`config.mk`:
```
export PLATFORM = asap7
export DESIGN_NAME = hazard_ctrl_flat
export DESIGN_NICKNAME = d
export VERILOG_FILES = /design/src/rtl/hazard_pkg.sv /design/src/rtl/hazard_ctrl_if.sv /design/src/rtl/hazard_dec.sv /design/src/rtl/hazard_ctrl.sv /design/src/flat_wrapper.sv
export SDC_FILE = /design/constraint.sdc
export NUM_CORES = 1
export LEC_CHECK = 0
export ABC_AREA = 0
export BUFFER_PORTS_ARGS = -buffer_cell BUFx2_ASAP7_75t_R
export CORE_UTILIZATION = 25
export CORNER = TC
export CTS_CLUSTER_DIAMETER = 15
export DETAILED_ROUTE_END_ITERATION = 10
export PLACE_DENSITY_LB_ADDON = 0.08
export SLEW_MARGIN = 40
export SYNTH_ARGS = -nofsm -noshare
export SYNTH_HDL_FRONTEND = slang
export SYNTH_SLANG_ARGS = --single-unit
export TNS_END_PERCENT = 10
```
`constraint.sdc`:
```
# times in ps, capacitances in fF
create_clock -name clk -period 490 [get_ports clk]
set_input_delay 24.5 -clock clk [delete_from_list [all_inputs] [get_ports clk]]
set_output_delay 24.5 -clock clk [all_outputs]
set_load 10 [all_outputs]
```
`src/rtl/hazard_pkg.sv`:
```
// Shared types and constants for the pipeline hazard controller: opcode groups,
// forwarding-mux encodings, decoded-instruction and shadow-entry layouts.
package hazard_pkg;

  localparam int REG_W = 5;

  localparam logic [4:0] OP_R     = 5'b01100;
  localparam logic [4:0] OP_I     = 5'b00100;
  localparam logic [4:0] OP_LD    = 5'b00000;
  localparam logic [4:0] OP_ST    = 5'b01000;
  localparam logic [4:0] OP_BR    = 5'b11000;
  localparam logic [4:0] OP_LUI   = 5'b01101;
  localparam logic [4:0] OP_AUIPC = 5'b00101;
  localparam logic [4:0] OP_JAL   = 5'b11011;
  localparam logic [4:0] OP_JALR  = 5'b11001;

  localparam logic [1:0] FWD_RF  = 2'b00;
  localparam logic [1:0] FWD_MEM = 2'b01;
  localparam logic [1:0] FWD_WB  = 2'b10;

  typedef struct packed {
    logic             uses_rs1;
    logic             uses_rs2;
    logic             wen;
    logic             load;
    logic [REG_W-1:0] rs1;
    logic [REG_W-1:0] rs2;
    logic [REG_W-1:0] rd;
  } dec_t;

  typedef struct packed {
    logic             v;
    logic [REG_W-1:0] rd;
    logic             wen;
    logic             load;
    logic [REG_W-1:0] rs1;
    logic [REG_W-1:0] rs2;
  } shadow_t;

  localparam shadow_t SHADOW_EMPTY = '0;

  // Which priority branch the controller is taking this cycle.
  typedef enum logic [1:0] {
    M_RUN      = 2'b00,
    M_HOLD     = 2'b01,
    M_REDIRECT = 2'b10,
    M_STALL    = 2'b11
  } mode_t;

  function automatic logic is_producer(input shadow_t s);
    return s.v & s.wen & (s.rd != '0);
  endfunction

  // Youngest producer wins; a load still in MEM has no data to forward yet.
  function automatic logic [1:0] fwd_sel(input logic [REG_W-1:0] rs,
                                         input shadow_t mem_s,
                                         input shadow_t wb_s);
    if (rs == '0)
      return FWD_RF;
    else if (is_producer(mem_s) && !mem_s.load && mem_s.rd == rs)
      return FWD_MEM;
    else if (is_producer(wb_s) && wb_s.rd == rs)
      return FWD_WB;
    else
      return FWD_RF;
  endfunction

endpackage

```
`src/rtl/hazard_ctrl_if.sv`:
```
// Bundle between the pipeline datapath (master) and the hazard controller (slave).
// No valid/ready pairs here: mem_busy=1 freezes every stage, id_valid=0 marks a bubble.
interface hazard_ctrl_if #(parameter int CNT_W = 32);
  logic [31:0]      id_inst;
  logic             id_valid;
  logic             ex_pcsel;
  logic             mem_busy;
  logic             pc_en;
  logic             ifid_en;
  logic             ifid_flush;
  logic             idex_en;
  logic             idex_flush;
  logic             back_en;
  logic [1:0]       fwd_a;
  logic [1:0]       fwd_b;
  logic [CNT_W-1:0] stall_cnt;
  logic [CNT_W-1:0] flush_cnt;

  modport master (
    output id_inst, id_valid, ex_pcsel, mem_busy,
    input  pc_en, ifid_en, ifid_flush, idex_en, idex_flush, back_en,
           fwd_a, fwd_b, stall_cnt, flush_cnt
  );

  modport slave (
    input  id_inst, id_valid, ex_pcsel, mem_busy,
    output pc_en, ifid_en, ifid_flush, idex_en, idex_flush, back_en,
           fwd_a, fwd_b, stall_cnt, flush_cnt
  );
endinterface

```
`src/rtl/hazard_dec.sv`:
```
// Minimal register-usage decode of a RISC-V instruction word.
// Unused source fields are zeroed so downstream compares need not re-check uses_rsN.
module hazard_dec
  import hazard_pkg::*;
(
  input  logic [31:0] inst,
  output dec_t        dec
);
  logic [4:0] opcode;
  logic       unused_bits;

  assign opcode      = inst[6:2];
  assign unused_bits = ^{inst[31:25], inst[14:12], inst[1:0]};

  always_comb begin
    dec          = '0;
    dec.rd       = inst[11:7];
    unique case (opcode)
      OP_R:     begin dec.uses_rs1 = 1'b1; dec.uses_rs2 = 1'b1; dec.wen = 1'b1; end
      OP_I:     begin dec.uses_rs1 = 1'b1; dec.wen = 1'b1; end
      OP_LD:    begin dec.uses_rs1 = 1'b1; dec.wen = 1'b1; dec.load = 1'b1; end
      OP_ST:    begin dec.uses_rs1 = 1'b1; dec.uses_rs2 = 1'b1; end
      OP_BR:    begin dec.uses_rs1 = 1'b1; dec.uses_rs2 = 1'b1; end
      OP_LUI:   dec.wen = 1'b1;
      OP_AUIPC: dec.wen = 1'b1;
      OP_JAL:   dec.wen = 1'b1;
      OP_JALR:  begin dec.uses_rs1 = 1'b1; dec.wen = 1'b1; end
      default:  dec.wen = 1'b0;
    endcase
    dec.rs1 = dec.uses_rs1 ? inst[19:15] : '0;
    dec.rs2 = dec.uses_rs2 ? inst[24:20] : '0;
  end
endmodule

```
`src/rtl/hazard_ctrl.sv`:
```
// Hazard and sequencing controller for a 5-stage pipeline: tracks EX/MEM/WB
// occupants, resolves load-use and redirect hazards, selects forwarding sources.
module hazard_ctrl
  import hazard_pkg::*;
#(
  parameter int CNT_W = 32
) (
  input  logic          clk,
  input  logic          rst,
  hazard_ctrl_if.slave  bus
);
  dec_t             id_dec;
  shadow_t          ex_q, mem_q, wb_q, ex_next;
  mode_t            mode;
  logic             load_use;
  logic [CNT_W-1:0] stall_cnt, flush_cnt;
  localparam logic [CNT_W-1:0] CNT_ONE = {{(CNT_W-1){1'b0}}, 1'b1};

  hazard_dec u_dec (.inst(bus.id_inst), .dec(id_dec));

  assign ex_next = '{v: bus.id_valid, rd: id_dec.rd, wen: id_dec.wen, load: id_dec.load,
                     rs1: id_dec.rs1, rs2: id_dec.rs2};

  assign load_use = bus.id_valid & is_producer(ex_q) & ex_q.load &
                    ((id_dec.uses_rs1 & (id_dec.rs1 == ex_q.rd)) |
                     (id_dec.uses_rs2 & (id_dec.rs2 == ex_q.rd)));

  // Reset forces the idle mode so outputs go quiet before any clock edge.
  always_comb begin
    mode = M_RUN;
    if (rst)               mode = M_RUN;
    else if (bus.mem_busy) mode = M_HOLD;
    else if (bus.ex_pcsel) mode = M_REDIRECT;
    else if (load_use)     mode = M_STALL;
  end

  always_comb begin
    bus.pc_en      = 1'b1;
    bus.ifid_en    = 1'b1;
    bus.ifid_flush = 1'b0;
    bus.idex_en    = 1'b1;
    bus.idex_flush = 1'b0;
    bus.back_en    = 1'b1;
    unique case (mode)
      M_HOLD: begin
        bus.pc_en   = 1'b0;
        bus.ifid_en = 1'b0;
        bus.idex_en = 1'b0;
        bus.back_en = 1'b0;
      end
      M_REDIRECT: begin
        bus.ifid_flush = 1'b1;
        bus.idex_flush = 1'b1;
      end
      M_STALL: begin
        bus.pc_en      = 1'b0;
        bus.ifid_en    = 1'b0;
        bus.idex_flush = 1'b1;
      end
      default: ;
    endcase
  end

  assign bus.fwd_a     = ex_q.v ? fwd_sel(ex_q.rs1, mem_q, wb_q) : FWD_RF;
  assign bus.fwd_b     = ex_q.v ? fwd_sel(ex_q.rs2, mem_q, wb_q) : FWD_RF;
  assign bus.stall_cnt = stall_cnt;
  assign bus.flush_cnt = flush_cnt;

  always_ff @(posedge clk or posedge rst) begin
    if (rst) begin
      ex_q      <= SHADOW_EMPTY;
      mem_q     <= SHADOW_EMPTY;
      wb_q      <= SHADOW_EMPTY;
      stall_cnt <= '0;
      flush_cnt <= '0;
    end else begin
      unique case (mode)
        M_HOLD: ;
        M_REDIRECT: begin
          ex_q  <= SHADOW_EMPTY;
          mem_q <= ex_q;
          wb_q  <= mem_q;
          if (!(&flush_cnt)) flush_cnt <= flush_cnt + CNT_ONE;
        end
        M_STALL: begin
          ex_q  <= SHADOW_EMPTY;
          mem_q <= ex_q;
          wb_q  <= mem_q;
          if (!(&stall_cnt)) stall_cnt <= stall_cnt + CNT_ONE;
        end
        default: begin
          ex_q  <= ex_next;
          mem_q <= ex_q;
          wb_q  <= mem_q;
        end
      endcase
    end
  end
endmodule
```
`src/flat_wrapper.sv`:
```
// flat-port wrapper written by rule: the top's interface ports become plain ports
module hazard_ctrl_flat import hazard_pkg::*;
#(
  parameter int CNT_W = 32
)
  (clk, rst, bus_id_inst, bus_id_valid, bus_ex_pcsel, bus_mem_busy, bus_pc_en, bus_ifid_en, bus_ifid_flush, bus_idex_en, bus_idex_flush, bus_back_en, bus_fwd_a, bus_fwd_b, bus_stall_cnt, bus_flush_cnt);
  hazard_ctrl_if #(.CNT_W(CNT_W)) bus_i ();
  input  logic clk;
  input  logic rst;
  input wire logic [$bits(bus_i.id_inst)-1:0] bus_id_inst;
  input wire logic [$bits(bus_i.id_valid)-1:0] bus_id_valid;
  input wire logic [$bits(bus_i.ex_pcsel)-1:0] bus_ex_pcsel;
  input wire logic [$bits(bus_i.mem_busy)-1:0] bus_mem_busy;
  output wire logic [$bits(bus_i.pc_en)-1:0] bus_pc_en;
  output wire logic [$bits(bus_i.ifid_en)-1:0] bus_ifid_en;
  output wire logic [$bits(bus_i.ifid_flush)-1:0] bus_ifid_flush;
  output wire logic [$bits(bus_i.idex_en)-1:0] bus_idex_en;
  output wire logic [$bits(bus_i.idex_flush)-1:0] bus_idex_flush;
  output wire logic [$bits(bus_i.back_en)-1:0] bus_back_en;
  output wire logic [$bits(bus_i.fwd_a)-1:0] bus_fwd_a;
  output wire logic [$bits(bus_i.fwd_b)-1:0] bus_fwd_b;
  output wire logic [$bits(bus_i.stall_cnt)-1:0] bus_stall_cnt;
  output wire logic [$bits(bus_i.flush_cnt)-1:0] bus_flush_cnt;
  assign bus_i.id_inst = bus_id_inst;
  assign bus_i.id_valid = bus_id_valid;
  assign bus_i.ex_pcsel = bus_ex_pcsel;
  assign bus_i.mem_busy = bus_mem_busy;
  assign bus_pc_en = bus_i.pc_en;
  assign bus_ifid_en = bus_i.ifid_en;
  assign bus_ifid_flush = bus_i.ifid_flush;
  assign bus_idex_en = bus_i.idex_en;
  assign bus_idex_flush = bus_i.idex_flush;
  assign bus_back_en = bus_i.back_en;
  assign bus_fwd_a = bus_i.fwd_a;
  assign bus_fwd_b = bus_i.fwd_b;
  assign bus_stall_cnt = bus_i.stall_cnt;
  assign bus_flush_cnt = bus_i.flush_cnt;
  hazard_ctrl #(.CNT_W(CNT_W)) u_core (.clk(clk), .rst(rst), .bus(bus_i));
endmodule
```
* Word level (Yosys, flattened, before mapping)
Cells that the tools add are included.
** Storage, ports and cells
- Word-level logic and storage cells :: 92
- Output and inout port bits :: 74
- Register bits :: 97
** Cells by class
- Reduce and logical (&&, ||, !) cells :: 21
- $add $sub $neg :: 2
- Multiplexer cells :: 23
- Bitwise logic cells :: 14
- Equal/unequal tests :: 17
** Operators with widths (count)
- $add A32 B1 Y32 const B :: 2
- $reduce_and A32 Y1 :: 2
- $pmux W18 S2 :: 1
- $eq A5 B5 Y1 :: 6
- $mux W2 :: 12
- $eq A5 B4 Y1 const B :: 3
- $eq A5 B5 Y1 const B :: 3
- $logic_not A5 Y1 :: 3
- $reduce_bool A5 Y1 :: 3
- $and A1 B1 Y1 :: 11
- $eq A5 B3 Y1 const B :: 2
- $mux W5 :: 2
- $mux W1 :: 8
- $reduce_or A7 Y1 :: 1
- $reduce_or A6 Y1 :: 1
- $logic_and A1 B1 Y1 :: 5
- $eq A2 B2 Y1 const B :: 2
- $reduce_and A2 Y1 :: 2
- $reduce_or A2 Y1 :: 2
- $reduce_or A3 Y1 :: 1
- $eq A2 B1 Y1 const B :: 1
- $not A1 Y1 :: 2
- $logic_not A1 Y1 :: 1
- $or A1 B1 Y1 :: 1

* Logic depth before layout (Yosys ltp)
Gate-level depths: netlist (run 1).
- Word-level depth :: 15
- Depth in mapped cells :: 10
- Depth with buffers taken out :: 10

* Modules after synthesis
Synthesis (run 1) repeated with hierarchy kept, for this count alone.
** Unflattened totals
- Cell total of the unflattened synthesis :: 509
- Area, all modules :: 79.505 µm²
** By module, submodules not included
- hazard_ctrl :: area an instance 76.545 µm², instances 1, cells an instance 479, seq. area each 36.771 µm²
- hazard_dec :: area an instance 2.960 µm², instances 1, cells an instance 30, seq. area each 0.000 µm²

* Least setup slack after synthesis (run 1)
No wires, ideal clock.
- Path type :: flip-flop to flip-flop
- From :: register u_core.ex_q[13] (netlist name)
- To :: register u_core.flush_cnt[30] (netlist: u_core.bus.flush_cnt[30])
- Cell stages (with the launch flop) :: 11
- Arrival time :: 385.8 ps
- Library setup time :: 28.6 ps
- Slack :: 75.6 ps
- Path buffers :: 0
- Period minus slack after synthesis :: 414.4 ps
- Cells stage by stage :: DFFASRHQNx1 XOR2x2 AND5x1 AO31x2 AND2x2 OAI21x1 INVx3 NAND3x2 INVx2 AND5x2 XNOR2x1
** On the way
- Longest elaborated chain between the ends :: 11
** Ends and longest elaborated chain
- start, declared :: line hazard_ctrl.sv:13 : shadow_t ex_q, mem_q, wb_q, ex_next;
- start signal, assigned :: line hazard_ctrl.sv:92 : ex_q <= ex_next;
- $reduce_bool A5 Y1 :: line hazard_pkg.sv:51 : return s.v & s.wen & (s.rd != '0);
- $and A1 B1 Y1 :: line hazard_pkg.sv:51
- $and A1 B1 Y1 (2 in series) :: line hazard_ctrl.sv:24 : assign load_use = bus.id_valid & is_producer(ex_q) & ex_q.load &
- $and A1 B1 Y1 (*) :: line hazard_ctrl.sv:24
- $mux W2 (*) :: line hazard_ctrl.sv:34 : else if (load_use) mode = M_STALL;
- $mux W2 (*) :: line hazard_ctrl.sv:33 : else if (bus.ex_pcsel) mode = M_REDIRECT;
- $mux W2 (*) :: line hazard_ctrl.sv:32 : else if (bus.mem_busy) mode = M_HOLD;
- $mux W2 (*) :: line hazard_ctrl.sv:31 : if (rst) mode = M_RUN;
- $eq A2 B2 Y1 (*) :: line hazard_ctrl.sv:77 : unique case (mode)
- $reduce_and A2 Y1 (no source line) (*)
- end signal, assigned :: line hazard_ctrl.sv:83 : if (!(&flush_cnt)) flush_cnt <= flush_cnt + CNT_ONE;
- end, declared :: line hazard_ctrl.sv:16 : logic [CNT_W-1:0] stall_cnt, flush_cnt;
Every way passes the cells marked *; elsewhere a longest branch is shown, timed or not.
A chain may end at the register's enable or synchronous reset.

* Final worst setup path (run 1)
- From :: register u_core.ex_q[13] (netlist name)
- To :: output bus_ifid_flush
** On the way
- Longest elaborated chain between the ends :: 11
** Ends and longest elaborated chain
- $reduce_bool A5 Y1 :: line hazard_pkg.sv:51
- $and A1 B1 Y1 :: line hazard_pkg.sv:51
- $and A1 B1 Y1 (2 in series) :: line hazard_ctrl.sv:24
- $and A1 B1 Y1 (*) :: line hazard_ctrl.sv:24
- $mux W2 (*) :: line hazard_ctrl.sv:34
- $mux W2 (*) :: line hazard_ctrl.sv:33
- $mux W2 (*) :: line hazard_ctrl.sv:32
- $mux W2 (*) :: line hazard_ctrl.sv:31
- $eq A2 B2 Y1 (*) :: line hazard_ctrl.sv:44 : unique case (mode)
- $mux W1 (*) :: line hazard_ctrl.sv:44
- end, declared :: line flat_wrapper.sv:16 : output wire logic [$bits(bus_i.ifid_flush)-1:0] bus_ifid_flush;
Marked as above.

==> results of run 1 <==
## worst max-delay path, cell delays in order (launching register included)
cell	delay [ps]
DFFASRHQNx1	83
XOR2x2	44
AND5x1	46
AND5x1	45
NOR2x1	27
NAND3x2	47
INVx2	31
BUFx2	44
## registers in the layout (all words and copies together), names as in the netlist
register              count
u_core.bus.flush_cnt     32
u_core.mem_q              8
u_core.bus.stall_cnt     32
u_core.ex_q              18
u_core.wb_q               7
## cells by family (layout without fill, tap and decap cells)
| group | Yosys count | after routing | share of synthesized area |
|---|---|---|---|
| other | 1 | 97 | 0.000552 |
| xor gates and xnor gates | 80 | 80 | 0.165 |
| buffers and inverters | 112 | 248 | 0.0738 |
| and+or+nand+nor | 172 | 173 | 0.217 |
| DFF | 97 | 97 | 0.464 |
| AOI/OAI and AO/OA | 57 | 57 | 0.0797 |
## cell usage in the layout (no fill, tap or decap), drive strengths merged
master       n
AND2        11
AND3        19
AND4        13
AND5        11
AO21        13
AO31         2
AO32        10
AOI21        8
AOI211       1
BUF        152
DFFASRHQN   97
INV         96
NAND2       12
NAND3        4
NOR2        22
NOR3         1
OA21        17
OA211        1
OAI21        5
OR2          8
OR3         35
OR4         29
OR5          8
TIEHI       97
XNOR2       60
XOR2        20
## timing repair
item	4_1_cts	5_1_grt
hold buffers	31	1
endpoints found under the hold margin	16	27
setup endpoints to repair	0	1
setup buffers	0	0
gates resized for setup	0	0
## metal layers
layer | wire length (µm) | GRT usage | share of wire
M5 | 54 | 0.0173 | 0.030
M7 | 0 | 0 | 0
M2 | 795 | 0.138 | 0.43
M6 | 0 | 0 | 0
M3 | 848 | 0.110 | 0.46
M4 | 129 | 0.0189 | 0.071
## final cells by class
| type | instances | area share |
|---|---|---|
| tie | 97 | 0.0431 |
| clock buffer | 14 | 0.0171 |
| inverter | 95 | 0.0430 |
| tap | 130 | 0.0386 |
| clock inverter | 1 | 0.000741 |
| multi-input combinational | 310 | 0.374 |
| sequential | 97 | 0.374 |
| timing repair buffer | 138 | 0.110 |
## power by group through the flow
stage / sequential [W] / combinational [W] / clock, W
6_report: 0.000202 / 0.000116 / 0.000142
5_1_grt: 0.000203 / 0.000122 / 0.000154
4_1_cts: 0.000202 / 0.000115 / 0.000148
3_5_place_dp: 0.000207 / 0.000111 / 0
3_3_place_gp: 0.000207 / 0.000110 / 0
2_1_floorplan: 0.000204 / 0.0000908 / 0
## worst min path at each step
stage                          from         endpoint  cells past startpoint  slack (ps)
CTS                    bus_id_valid  u_core.ex_q[17]                      4           3
global placement    bus_id_inst[23]   u_core.ex_q[3]                      2          53
detailed placement  bus_id_inst[23]   u_core.ex_q[3]                      2          53
global route           bus_id_valid  u_core.ex_q[17]                      4           2
floorplan           bus_id_inst[15]   u_core.ex_q[5]                      1          31
finish                          rst  u_core.ex_q[14]                      4           4
## stage by stage
step                      utilization  setup WS [ps]
after floorplan                     -           75.6
after global placement          0.299           58.8
after detailed placement        0.299           57.3
after CTS                       0.312           2.68
after global routing            0.315           2.39
final                           0.315           26.7
==> impl_metrics.toml, run 1 <==
[synth]
ys_ff_latch = 97
synth_commonest_cells = "DFFASRHQNx1, INVx1, XNOR2x2"
synth_cell_type_count = 38
post-synth-top-count-cell = "DFFASRHQNx1"
async_reset_ff_frac = 1.00
syn_inst = 519
ys.warnings.count = 1
yosys.area.top_type = "DFFASRHQNx1"
synthesis.area_um2 = 79.2
yosysSeqAreaShare = 0.464
yosys-top-cells-area = "DFFASRHQNx1, XNOR2x2, INVx1, XOR2x2, OR3x1"
synth_flop_cell = "DFFASRHQNx1"
syn_avg_cell_area_um2 = 0.153
synth_top_cell_area_share = 0.464

[setup_path]
crit_required_ps = 466
startpoint_type = "flip-flop"
r2r_slack_ps = 66
timing.critical_path.from = "u_core.ex_q[13]"
setup.worst_path.end_class = "output port"
ff2ff_path_depth = 8
arrival_ps = 439
reg2reg_from = "u_core.bus.flush_cnt[0]"
rr_endpoint = "u_core.bus.flush_cnt[17]"
timing.critical_path.to = "bus_ifid_flush"
cp_max_fo = 12
path_class = "flip-flop to output port"

[timing]
setup_tns_ps = 0
drv_slew = 0
tightest_slew_ps = 101
fin_skew_ps = 5.36
finalHoldViolCount = 0
rsz0062_at_grt = "false"
whs_ps = 3.67
fin_crit_sh = 0.945
finalSetupViolCount = 0
slew-limit-headroom = 0.684
min_period_ps = 463
timing.fmax_mhz = 2160

[floorplan]
fp-row-count = 65
ios = 111
initial_core_util = 0.254
die_w_um = 19.8
core-area_um2 = 312
fp.dieArea_um2 = 392
die_h_um = 19.8

[cts]
cts_buffers = 9
cts-root-buf = "BUFx4"
insertion_delay_ps = 68
clk_path_buf_depth = 2
cts_max_level = 3
cts_tree = "done"
path_clk_slew_ps = 29
cts.sinks = 97

[final_layout]
final_area_um2 = 98.3
syn_to_final_growth_pct = 24.1
multiInputGateArea_um2 = 36.7
diodes = 0
final-seq-area_um2 = 36.8
stdcell_count = 882
drive_above_1_share = 0.359
nets = 785
nFillCells = 1503

[placement]
place_area_um2 = 93.3
portBuffers = 98
dp.cells = 832
dp_hpwl_mm = 1.34
gp_congestion = 0.520

[run]
drv_cap = 0

[power]
comb_power_share = 0.253
p_sw_w = 0.000164
power.leakage_nw = 74.2
peakVddDrop_mv = 1.00
intPower_w = 0.000296
clockPowerShare = 0.309
swShare = 0.356
powerDensity_mw_per_mm2 = 4680
power_w = 0.000460
pwr-share-seq = 0.438

[detailed_routing]
vias = 5458
drt-total-wl_mm = 1.83
vias_per_cell = 6.19
firstDrtPassIters = 4
post_drt_wl_per_cell_um = 2.07
dr.first_iter.drc_count = 76
antenna_left = 0
drc = 0

[run_status]
status = "finished clean"

[global_routing]
grt_use_total = 0.0580
grt_max_degree = 114
grt_overflow = 0
first_global_vias = 5305
grt_pass1_wl_mm = 2.86

[worst_hold_path]
hold_class = "input pin to async pin"
Note: power is estimated with default switching activity, not from simulation.
==> run 2: changes to the inputs <==
Settings changed: CAP_MARGIN set to 30, SYNTH_HIERARCHICAL set to 1, SYNTH_MINIMUM_KEEP_SIZE set to 0.
==> run 2 against run 1 <==
Utilization is 0.27 points lower. Largest power group unchanged. Critical path type unchanged. Via count is 2.4% lower. Synthesized cell count is 1.9% lower. Non-clock buffer count decreased by 10. Clock skew is 0.49 ps higher. Combinational power grew 20%.
==> impl_metrics.toml, run 2 <==
[power]
pwr-share-seq = 0.430
swShare = 0.380
p_sw_w = 0.000189
peakVddDrop_mv = 0.989
power.leakage_nw = 70.7
comb_power_share = 0.280
intPower_w = 0.000309
clockPowerShare = 0.290
powerDensity_mw_per_mm2 = 5110

[timing]
finalHoldViolCount = 0
finalSetupViolCount = 0
fin_skew_ps = 5.84
slew-limit-headroom = 0.627
timing.fmax_mhz = 2450
drv_slew = 0
tightest_slew_ps = 119
rsz0062_at_grt = "false"
fin_ws_ps = 82.3
min_period_ps = 408
setup_tns_ps = 0
fin_crit_sh = 0.832

[detailed_routing]
post_drt_wl_per_cell_um = 2.02
drc = 0
dr.first_iter.drc_count = 94
antenna_left = 0
firstDrtPassIters = 3
drt-total-wl_mm = 1.73
vias_per_cell = 6.22
vias = 5327

[placement]
portBuffers = 98
place_ws_ps = 92.3
gp_congestion = 0.526
dp_hpwl_mm = 1.26

[setup_path]
path_class = "flip-flop to output port"
crit_required_ps = 466
cp_max_fo = 19
startpoint_type = "flip-flop"
setup.worst_path.end_class = "output port"
arrival_ps = 383

[global_routing]
grt_use_total = 0.0547
grt_overflow = 0
grt_pass1_wl_mm = 2.70
grt_max_degree = 113
first_global_vias = 5119

[synth]
yosys.area.top_type = "DFFASRHQNx1"
ys_ff_latch = 97
ys.warnings.count = 34
yosysSeqAreaShare = 0.462
synth_commonest_cells = "DFFASRHQNx1, INVx1, XNOR2x2"
async_reset_ff_frac = 1.00
synthesis.area_um2 = 79.5
synth_top_cell_area_share = 0.462
syn_inst = 509
yosys-top-cells-area = "DFFASRHQNx1, XNOR2x2, OR4x1, INVx1, XOR2x2"
synth_flop_cell = "DFFASRHQNx1"
synth_cell_type_count = 38
post-synth-top-count-cell = "DFFASRHQNx1"
syn_avg_cell_area_um2 = 0.156

[floorplan]
fp.dieArea_um2 = 393
fp-row-count = 65
die_w_um = 19.8
initial_core_util = 0.255
core-area_um2 = 312
ios = 111
die_h_um = 19.8

[cts]
insertion_delay_ps = 68
path_clk_slew_ps = 30
cts-root-buf = "BUFx4"
clk_path_buf_depth = 2
cts_buffers = 9
postCtsResizedCells = 0
cts_setup_buffers = 0
cts_tree = "done"
cts_max_level = 3
cts.sinks = 97

[run]
drv_cap = 0

[final_layout]
diodes = 0
final_common_cell = "BUFx2"
final_cell_mix = "BUFx2, DFFASRHQNx1, TIEHIx1"
nets = 758
top_regs = "u_core/bus.flush_cnt: 32 flops, u_core/bus.stall_cnt: 32 flops, u_core/ex_q: 18 flops"
drive_above_1_share = 0.380
syn_to_final_growth_pct = 22.6

[worst_hold_path]
hold_class = "input pin to flip-flop"

[run_status]
status = "finished clean"
-- run 2: cell count changes in the layout (fill, tap and decap cells not counted), sizes merged, moves of 8 or more --
cell   previous run  this run
AO21             13         1
AO32             10         0
BUF             152       141
INV              96        79
NAND2            12        23
NOR2             22         8
OA21             17         2
OA211             1        18
OAI21             5        14
OR4              29        37
-- run 2: cell type report --
type / instances / area, µm²
Clock buffer: 13 / 1.57
Clock inverter: 3 / 0.248
Fill cell: 1506 / 214
Inverter: 76 / 3.37
Multi-Input combinational cell: 312 / 37.2
Sequential cell: 97 / 36.8
Tap cell: 130 / 3.79
Tie cell: 97 / 4.24
Timing Repair Buffer: 128 / 10.3
-- run 2: critical path, cell delays in order, from the launching register on --
cell and delay, ps:
DFFASRHQNx1 90, XOR2x2 44, AND4x2 35, AOI22x1 19, NOR2x1 21, OAI21x1 42
INVx1 19, BUFx2 40
-- run 2: power by group through the flow --
stage / combinational (W) / sequential, W / clock (W)
5_1_grt: 0.000146 / 0.000216 / 0.000155
3_5_place_dp: 0.000134 / 0.000220 / 0
3_3_place_gp: 0.000134 / 0.000220 / 0
2_1_floorplan: 0.000114 / 0.000215 / 0
6_report: 0.000139 / 0.000214 / 0.000144
4_1_cts: 0.000136 / 0.000215 / 0.000149
-- run 2: logic make-up after synthesis --
family | after synthesis | share of synthesized area
simple gates | 179 | 0.222
buf+inv | 99 | 0.0690
xor+xnor | 80 | 0.164
flops | 97 | 0.462
other cells | 1 | 0.000550
compound gates | 53 | 0.0811
-- run 2: final timing paths --
check                                    startpoint                        to  slack [ps]  cells after the start
setup / recovery                    u_core/ex_q[13]            bus_idex_flush          82                      7
hold / removal                      bus_id_inst[20]            u_core/ex_q[0]           5                      3
setup reg to reg            u_core/bus.stall_cnt[1]  u_core/bus.stall_cnt[19]         101                      6
hold reg to reg            u_core/bus.flush_cnt[31]  u_core/bus.flush_cnt[31]          59                      1
max in group asynchronous                       rst  u_core/bus.flush_cnt[11]         394                      6
min in group asynchronous                       rst  u_core/bus.stall_cnt[29]          15                      5
-- run 2: repair_timing --
action / 4_1_cts / 5_1_grt
hold buffers: 13 / 10
endpoints found under the setup margin: 0 / 0
endpoints found under the hold margin: 7 / 30
-- run 2: routing by layer --
metal / wire length [µm] / global-route usage / up-vias
M7: 0 / 0 / -
M6: 0 / 0 / 0
M5: 61 / 0.0183 / 0
M4: 103 / 0.0173 / 54
M3: 806 / 0.104 / 222
M2: 756 / 0.128 / 3034
M1: - / - / 2017
-- run 2: metrics by stage --
| stage | total power (W) | utilization | instance area, µm² | cells | hold slack (ps) |
|---|---|---|---|---|---|
| after floorplan | 0.000329 | - | 83.7 | 605 | 43.4 |
| after global placement | 0.000354 | 0.298 | 92.8 | 813 | 59.2 |
| after detailed placement | 0.000354 | 0.298 | 92.8 | 813 | 59.1 |
| after CTS | 0.000500 | 0.307 | 95.6 | 842 | 0.159 |
| after global routing | 0.000517 | 0.313 | 97.5 | 856 | 0.331 |
| final | 0.000498 | 0.313 | 97.5 | 856 | 5.14 |
